<file path="src/rtl/pool_reduce_tree_if.sv">
// Beat-level handshake bundle for pool_reduce_tree: window in, reduced result out.
// The slave modport is the reduction tree; master is the window generator / writeback side.
interface pool_reduce_tree_if #(
  parameter int DATA_WIDTH = 32,
  parameter int N_IN       = 9,
  parameter int IDX_W      = $clog2(N_IN)
);
  logic                         in_valid;
  logic                         in_ready;
  logic [N_IN*DATA_WIDTH-1:0]   in_data;
  logic [1:0]                   in_mode;
  logic                         out_valid;
  logic                         out_ready;
  logic signed [DATA_WIDTH-1:0] out_data;
  logic [IDX_W-1:0]             out_idx;
  logic                         out_sat;

  modport master (
    output in_valid, in_data, in_mode, out_ready,
    input  in_ready, out_valid, out_data, out_idx, out_sat
  );

  modport slave (
    input  in_valid, in_data, in_mode, out_ready,
    output in_ready, out_valid, out_data, out_idx, out_sat
  );
endinterface

</file>
<file path="src/rtl/pool_reduce_tree.sv">
// Pipelined N-input max/min/sum reduction tree with winner index and output saturation.
// One registered tree level per pipeline stage; the whole pipe advances or holds as a unit.
module pool_reduce_tree #(
  parameter int DATA_WIDTH = 32,
  parameter int N_IN       = 9,
  parameter int IDX_W      = $clog2(N_IN)
) (
  input logic               clk,
  input logic               rst,
  pool_reduce_tree_if.slave bus
);
  localparam int LEVELS = $clog2(N_IN);
  localparam int VAL_W  = DATA_WIDTH + LEVELS;
  localparam logic [1:0] MODE_MIN = 2'b01;
  localparam logic [1:0] MODE_SUM = 2'b10;

  typedef logic signed [VAL_W-1:0] val_t;

  localparam val_t SAT_MAX = val_t'({1'b0, {(DATA_WIDTH-1){1'b1}}});
  localparam val_t SAT_MIN = ~SAT_MAX;

  function automatic int nodes(input int lvl);
    return (N_IN + (1 << (lvl + 1)) - 1) >> (lvl + 1);
  endfunction

  // Strict compare keeps the left (lower-index) operand on ties.
  function automatic logic right_wins(input logic [1:0] m, input val_t a, input val_t b);
    if (m == MODE_MIN) return b < a;
    return b > a;
  endfunction

  function automatic logic sum_overflow(input val_t v);
    return (v > SAT_MAX) || (v < SAT_MIN);
  endfunction

  function automatic logic signed [DATA_WIDTH-1:0] sum_clamp(input val_t v);
    if (v > SAT_MAX) return SAT_MAX[DATA_WIDTH-1:0];
    if (v < SAT_MIN) return SAT_MIN[DATA_WIDTH-1:0];
    return v[DATA_WIDTH-1:0];
  endfunction

  val_t             val_q  [LEVELS][N_IN];
  val_t             val_d  [LEVELS][N_IN];
  logic [IDX_W-1:0] idx_q  [LEVELS][N_IN];
  logic [IDX_W-1:0] idx_d  [LEVELS][N_IN];
  logic [1:0]       mode_q [LEVELS];
  logic [LEVELS-1:0] vld_q;

  logic en;
  logic out_vld;

  assign out_vld      = vld_q[LEVELS-1];
  assign en           = !out_vld || bus.out_ready;
  assign bus.in_ready = en && !rst;

  always_comb begin
    int np;
    int jp;
    int b;
    val_t va;
    val_t vb;
    logic [IDX_W-1:0] ia;
    logic [IDX_W-1:0] ib;
    logic [1:0] m;
    np = 0;
    jp = 0;
    b  = 0;
    va = '0;
    vb = '0;
    ia = '0;
    ib = '0;
    m  = '0;
    for (int j = 0; j < LEVELS; j++) begin
      for (int i = 0; i < N_IN; i++) begin
        val_d[j][i] = '0;
        idx_d[j][i] = '0;
      end
    end
    for (int j = 0; j < LEVELS; j++) begin
      jp = (j == 0) ? 0 : j - 1;
      np = (j == 0) ? N_IN : nodes(jp);
      m  = (j == 0) ? bus.in_mode : mode_q[jp];
      for (int i = 0; i < (N_IN + 1) / 2; i++) begin
        b = (2 * i + 1 < N_IN) ? 2 * i + 1 : 2 * i;
        if (j == 0) begin
          va = val_t'($signed(bus.in_data[2 * i * DATA_WIDTH +: DATA_WIDTH]));
          vb = val_t'($signed(bus.in_data[b * DATA_WIDTH +: DATA_WIDTH]));
          ia = IDX_W'(2 * i);
          ib = IDX_W'(b);
        end else begin
          va = val_q[jp][2 * i];
          vb = val_q[jp][b];
          ia = idx_q[jp][2 * i];
          ib = idx_q[jp][b];
        end
        if (i < nodes(j)) begin
          if (2 * i + 1 >= np) begin
            val_d[j][i] = va;
            idx_d[j][i] = ia;
          end else if (m == MODE_SUM) begin
            val_d[j][i] = va + vb;
            idx_d[j][i] = '0;
          end else if (right_wins(m, va, vb)) begin
            val_d[j][i] = vb;
            idx_d[j][i] = ib;
          end else begin
            val_d[j][i] = va;
            idx_d[j][i] = ia;
          end
        end
      end
    end
  end

  // Stage boundary: one tree level per register, valid bits travel with their level.
  always_ff @(posedge clk) begin
    if (rst) begin
      vld_q <= '0;
    end else if (en) begin
      vld_q[0] <= bus.in_valid;
      for (int j = 1; j < LEVELS; j++) vld_q[j] <= vld_q[j-1];
    end
  end

  always_ff @(posedge clk) begin
    if (en) begin
      val_q     <= val_d;
      idx_q     <= idx_d;
      mode_q[0] <= bus.in_mode;
      for (int j = 1; j < LEVELS; j++) mode_q[j] <= mode_q[j-1];
    end
  end

  // Data regs are not reset, so results are gated by valid to read 0 when idle.
  val_t       fin_val;
  logic [1:0] fin_mode;
  assign fin_val  = val_q[LEVELS-1][0];
  assign fin_mode = mode_q[LEVELS-1];

  assign bus.out_valid = out_vld;
  assign bus.out_data  = !out_vld ? '0 :
                         (fin_mode == MODE_SUM) ? sum_clamp(fin_val) : fin_val[DATA_WIDTH-1:0];
  assign bus.out_idx   = (!out_vld || fin_mode == MODE_SUM) ? '0 : idx_q[LEVELS-1][0];
  assign bus.out_sat   = out_vld && (fin_mode == MODE_SUM) && sum_overflow(fin_val);
endmodule

</file>
<file path="src/flat_wrapper.sv">
// flat-port wrapper written by rule: the top's interface ports become plain ports
module pool_reduce_tree_flat 
#(
  parameter int DATA_WIDTH = 32,
  parameter int N_IN       = 9,
  parameter int IDX_W      = $clog2(N_IN)
)
  (clk, rst, bus_in_valid, bus_in_data, bus_in_mode, bus_out_ready, bus_in_ready, bus_out_valid, bus_out_data, bus_out_idx, bus_out_sat);
  pool_reduce_tree_if #(.DATA_WIDTH(DATA_WIDTH), .N_IN(N_IN), .IDX_W(IDX_W)) bus_i ();
  input logic clk;
  input logic rst;
  input wire logic [$bits(bus_i.in_valid)-1:0] bus_in_valid;
  input wire logic [$bits(bus_i.in_data)-1:0] bus_in_data;
  input wire logic [$bits(bus_i.in_mode)-1:0] bus_in_mode;
  input wire logic [$bits(bus_i.out_ready)-1:0] bus_out_ready;
  output wire logic [$bits(bus_i.in_ready)-1:0] bus_in_ready;
  output wire logic [$bits(bus_i.out_valid)-1:0] bus_out_valid;
  output wire logic [$bits(bus_i.out_data)-1:0] bus_out_data;
  output wire logic [$bits(bus_i.out_idx)-1:0] bus_out_idx;
  output wire logic [$bits(bus_i.out_sat)-1:0] bus_out_sat;
  assign bus_i.in_valid = bus_in_valid;
  assign bus_i.in_data = bus_in_data;
  assign bus_i.in_mode = bus_in_mode;
  assign bus_i.out_ready = bus_out_ready;
  assign bus_in_ready = bus_i.in_ready;
  assign bus_out_valid = bus_i.out_valid;
  assign bus_out_data = bus_i.out_data;
  assign bus_out_idx = bus_i.out_idx;
  assign bus_out_sat = bus_i.out_sat;
  pool_reduce_tree #(.DATA_WIDTH(DATA_WIDTH), .N_IN(N_IN), .IDX_W(IDX_W)) u_core (.clk(clk), .rst(rst), .bus(bus_i));
endmodule
</file>
<file path="config.mk">
export PLATFORM = asap7
export DESIGN_NAME = pool_reduce_tree_flat
export DESIGN_NICKNAME = d
export VERILOG_FILES = /design/src/rtl/pool_reduce_tree_if.sv /design/src/rtl/pool_reduce_tree.sv /design/src/flat_wrapper.sv
export SDC_FILE = /design/constraint.sdc
export NUM_CORES = 1
export LEC_CHECK = 0
export ABC_CLOCK_PERIOD_IN_PS = 545
export BUFFER_PORTS_ARGS = -buffer_cell BUFx3_ASAP7_75t_R
export CELL_PAD_IN_SITES_DETAIL_PLACEMENT = 0
export CELL_PAD_IN_SITES_GLOBAL_PLACEMENT = 2
export CORE_MARGIN = 2
export CORE_UTILIZATION = 37
export CORNER = TC
export CTS_BUF_LIST = BUFx16f_ASAP7_75t_R
export DETAILED_ROUTE_END_ITERATION = 7
export MAX_ROUTING_LAYER = M5
export PLACE_DENSITY = 0.88
export SYNTH_ARGS = -nofsm -noshare
export SYNTH_HDL_FRONTEND = slang
export SYNTH_SLANG_ARGS = --single-unit
</file>
<file path="constraint.sdc">
# times in ps, capacitances in fF
create_clock -name clk -period 545 [get_ports clk]
set_input_delay 81.75 -clock clk [delete_from_list [all_inputs] [get_ports clk]]
set_output_delay 81.75 -clock clk [all_outputs]
set_load 5 [all_outputs]
</file>
==> impl_metrics.yaml <==
routing:
  wl_per_cell_um: 3.19
  drt_wl_total_um: 20500
  wl_m2_um: 8180
  wl_m4_um: 2390
  ant_nets: 0
  dr_wl_m3_um: 9410
  drt_iter0_markers: 1453
  highest_layer: "M5"
  dr.pass1.iters: 5
  avgViaCountPerCell: 8.71
  route.detailed.drc: 0
  vias: 56000
synth:
  synth_top_cell_by_area: "DFFHQNx1"
  syn_avg_cell_area_um2: 0.117
  ys_seq_area_frac: 0.170
  synthTopCellsByArea: "DFFHQNx1 (17%), AND2x2 (6.3%), XNOR2x2 (5.9%), AO21x1 (5.4%), MAJx2 (4.9%)"
  ys_ff_latch: 397
  ys.flop_type: "DFFHQNx1"
  syn_nets: 6159
  yosysWarnings: 1
  synth_most_common_cell: "INVx1"
  async_flop_share: 0
  yosysUniqueCellTypes: 51
  netlist_instances: 5841
  syn-cell-area_um2: 681
  synth_common_cells: "INVx1 (512), AND2x2 (488), BUFx2 (442)"
  synth_top_area_frac: 0.170
critical_path:
  worst-path-max-fanout: 4
  critPathLaunch: "u_core.val_q[900]"
  cp_slowest_cell: "DFFHQNx1"
  setup.worst_path.start_class: "flop"
  crit_arrival_ps: 618
  path_cells: "NOR2x1 > FAx1 > INVx1 > FAx1 > MAJx2 > OA221x2 > OR5x1 > AND3x4 > OA21x2 > OA21x2 > OA21x2 > MAJx2 > MAJx2 > FAx1 > NAND2x1 > AOI22x1"
  crit_path_end_kind: "flop"
  rr_startpoint: "u_core.val_q[900]"
  cp_data_required_time_ps: 615
  worst-path-buf-inv: 1
  critical_path.max_stage_delay_ps: 56
  crit_type: "flop to flop"
  crit_family: "adder cells"
run:
  maxCapViolations: 0
pwr:
  ir_drop_mv: 5.20
  p_leak_nw: 592
  power_density_nw_per_um2: 9860
final_layout:
  antenna_cells: 0
  areaGrowthSynthToFinish_pct: 6.54
  drive_gt1_frac: 0.464
  nets: 6338
  fillers: 8995
status:
  outcome: "complete, but fails checks"
  violations: "negative setup slack"
placed_design:
  dp_hpwl_um: 16500
  place_congestion: 0.715
  port_buffers: 332
clock_network:
  htree_levels: 1
  numCtsBuffers: 26
  clk_pin_slew_ps: 17
  cts_root_buf: "BUFx16f"
  clock_path_buffers: 3
  clk_latency_ps: 88
  clock-sinks: 397
  cts_tree: "done"
sta:
  drv_slew: 0
  setup_violations: 1
  relSlewSlack: 0.148
  min_period_over_period: 1.00
  max_clock_freq_ghz: 1.83
  worst_slew_pin_slew_ps: 273
  min_period_ps: 547
  setup_slack_ps: -2.26
  finalHoldViolCount: 0
  fin_setup_tns_ps: -2.26
  skew_ps: 13.3
  rsz0062_at_grt: "true"
  holdWs_ps: 17.1
grt:
  grt_pass1_wl_um: 29600
  grt_overflow: 0
  grt_pass1_vias: 48300
  grt_max_degree: 91
  grt_use_total: 0.137
die:
  start_util: 0.373
  die_w_um: 46.9
  die_h_um: 46.9
  pin_count: 333
  rows: 158
  die_area_um2: 2200
  core_um2: 1830
hold_path:
  hold_class: "input pin to flop"
  min_from: "bus_in_data[279]"
[final cells by class]
type	instances	area, µm²	share of cell area
multi-input cells	4448	507	0.699
flip-flops and latches	397	116	0.160
repair buffers	635	57.0	0.0785
inverters	512	22.5	0.0310
well taps	396	11.5	0.0159
clock buffers	30	9.62	0.0133
clock inverters	18	2.25	0.00309
[report_power, final]
group	switching, mW	total [mW]	leakage, nW	internal (mW)
combinational	2.26	4.74	484	2.48
clock	0.358	0.752	17.2	0.394
sequential	0.365	1.66	91.2	1.30
total	2.98	7.15	592	4.17
[routing by layer]
metal  up-vias  GRT usage
M6           0          -
M3        3396      0.204
M2       31300      0.259
M4         322     0.0333
M1       21000          -
M5           0     0.0174
M7           -          -
[timing repair]
item	CTS	global route
setup buffers	0	12
pin swaps	0	13
endpoints found under the hold margin	1	0
hold buffers	1	0
resized for setup	1	3
endpoints found under the setup margin	1	4
[cells by family (layout without fill, tap and decap cells)]
| logic type | count (synthesis) | in the layout | synth area share |
|---|---|---|---|
| adders and majority gates | 278 | 278 | 0.0561 |
| buffers and inverters | 996 | 1195 | 0.0863 |
| xor gates and xnor gates | 456 | 456 | 0.107 |
| AOI/OAI and AO/OA | 1796 | 1796 | 0.323 |
| and+or+nand+nor | 1918 | 1918 | 0.257 |
| DFF | 397 | 397 | 0.170 |
[sequential cells by signal, summed over array words and instances, names as in the netlist]
name and cells:
u_core.mode_q 8, u_core.val_d 64, u_core.vld_q 4, u_core.idx_q 17
u_core.val_q 268, u_core.fin_val 36
[cell usage in the layout, fill, tap and decap left out, drive strengths merged, types with 81 or more instances in the layout]
cell and n:
AND2 491, AND3 226, AND4 98, AO21 423, AO221 125, AO32 96
AOI21 141, BUF 665, DFFHQN 397, INV 527, MAJ 254, NAND2 306
NOR2 217, OA21 309, OA211 152, OAI21 129, OR2 208, OR3 218
OR4 81, XNOR2 253, XOR2 203
[per-stage QoR]
stage | setup WS (ps) | utilization | cell area, µm² | std cells | power, mW
6_report | -2.26 | 0.397 | 726 | 6436 | 7.15
5_1_grt | -18.0 | 0.397 | 726 | 6436 | 7.37
4_1_cts | 1.71 | 0.397 | 724 | 6424 | 7.08
2_1_floorplan | -16.7 | - | 682 | 5841 | 5.61
3_5_place_dp | -25.3 | 0.390 | 713 | 6375 | 6.34
3_3_place_gp | -26.0 | 0.390 | 713 | 6375 | 6.32
[final timing paths]
| check | to | slack (ps) | cells past startpoint |
|---|---|---|---|
| max reg2reg | u_core.val_q[645] | -2 | 16 |
| max | u_core.val_q[645] | -2 | 16 |
| min | u_core.val_d[887] | 17 | 2 |
| min reg2reg | u_core.val_q[583] | 45 | 1 |
Note: power is estimated with default switching activity, not from simulation.
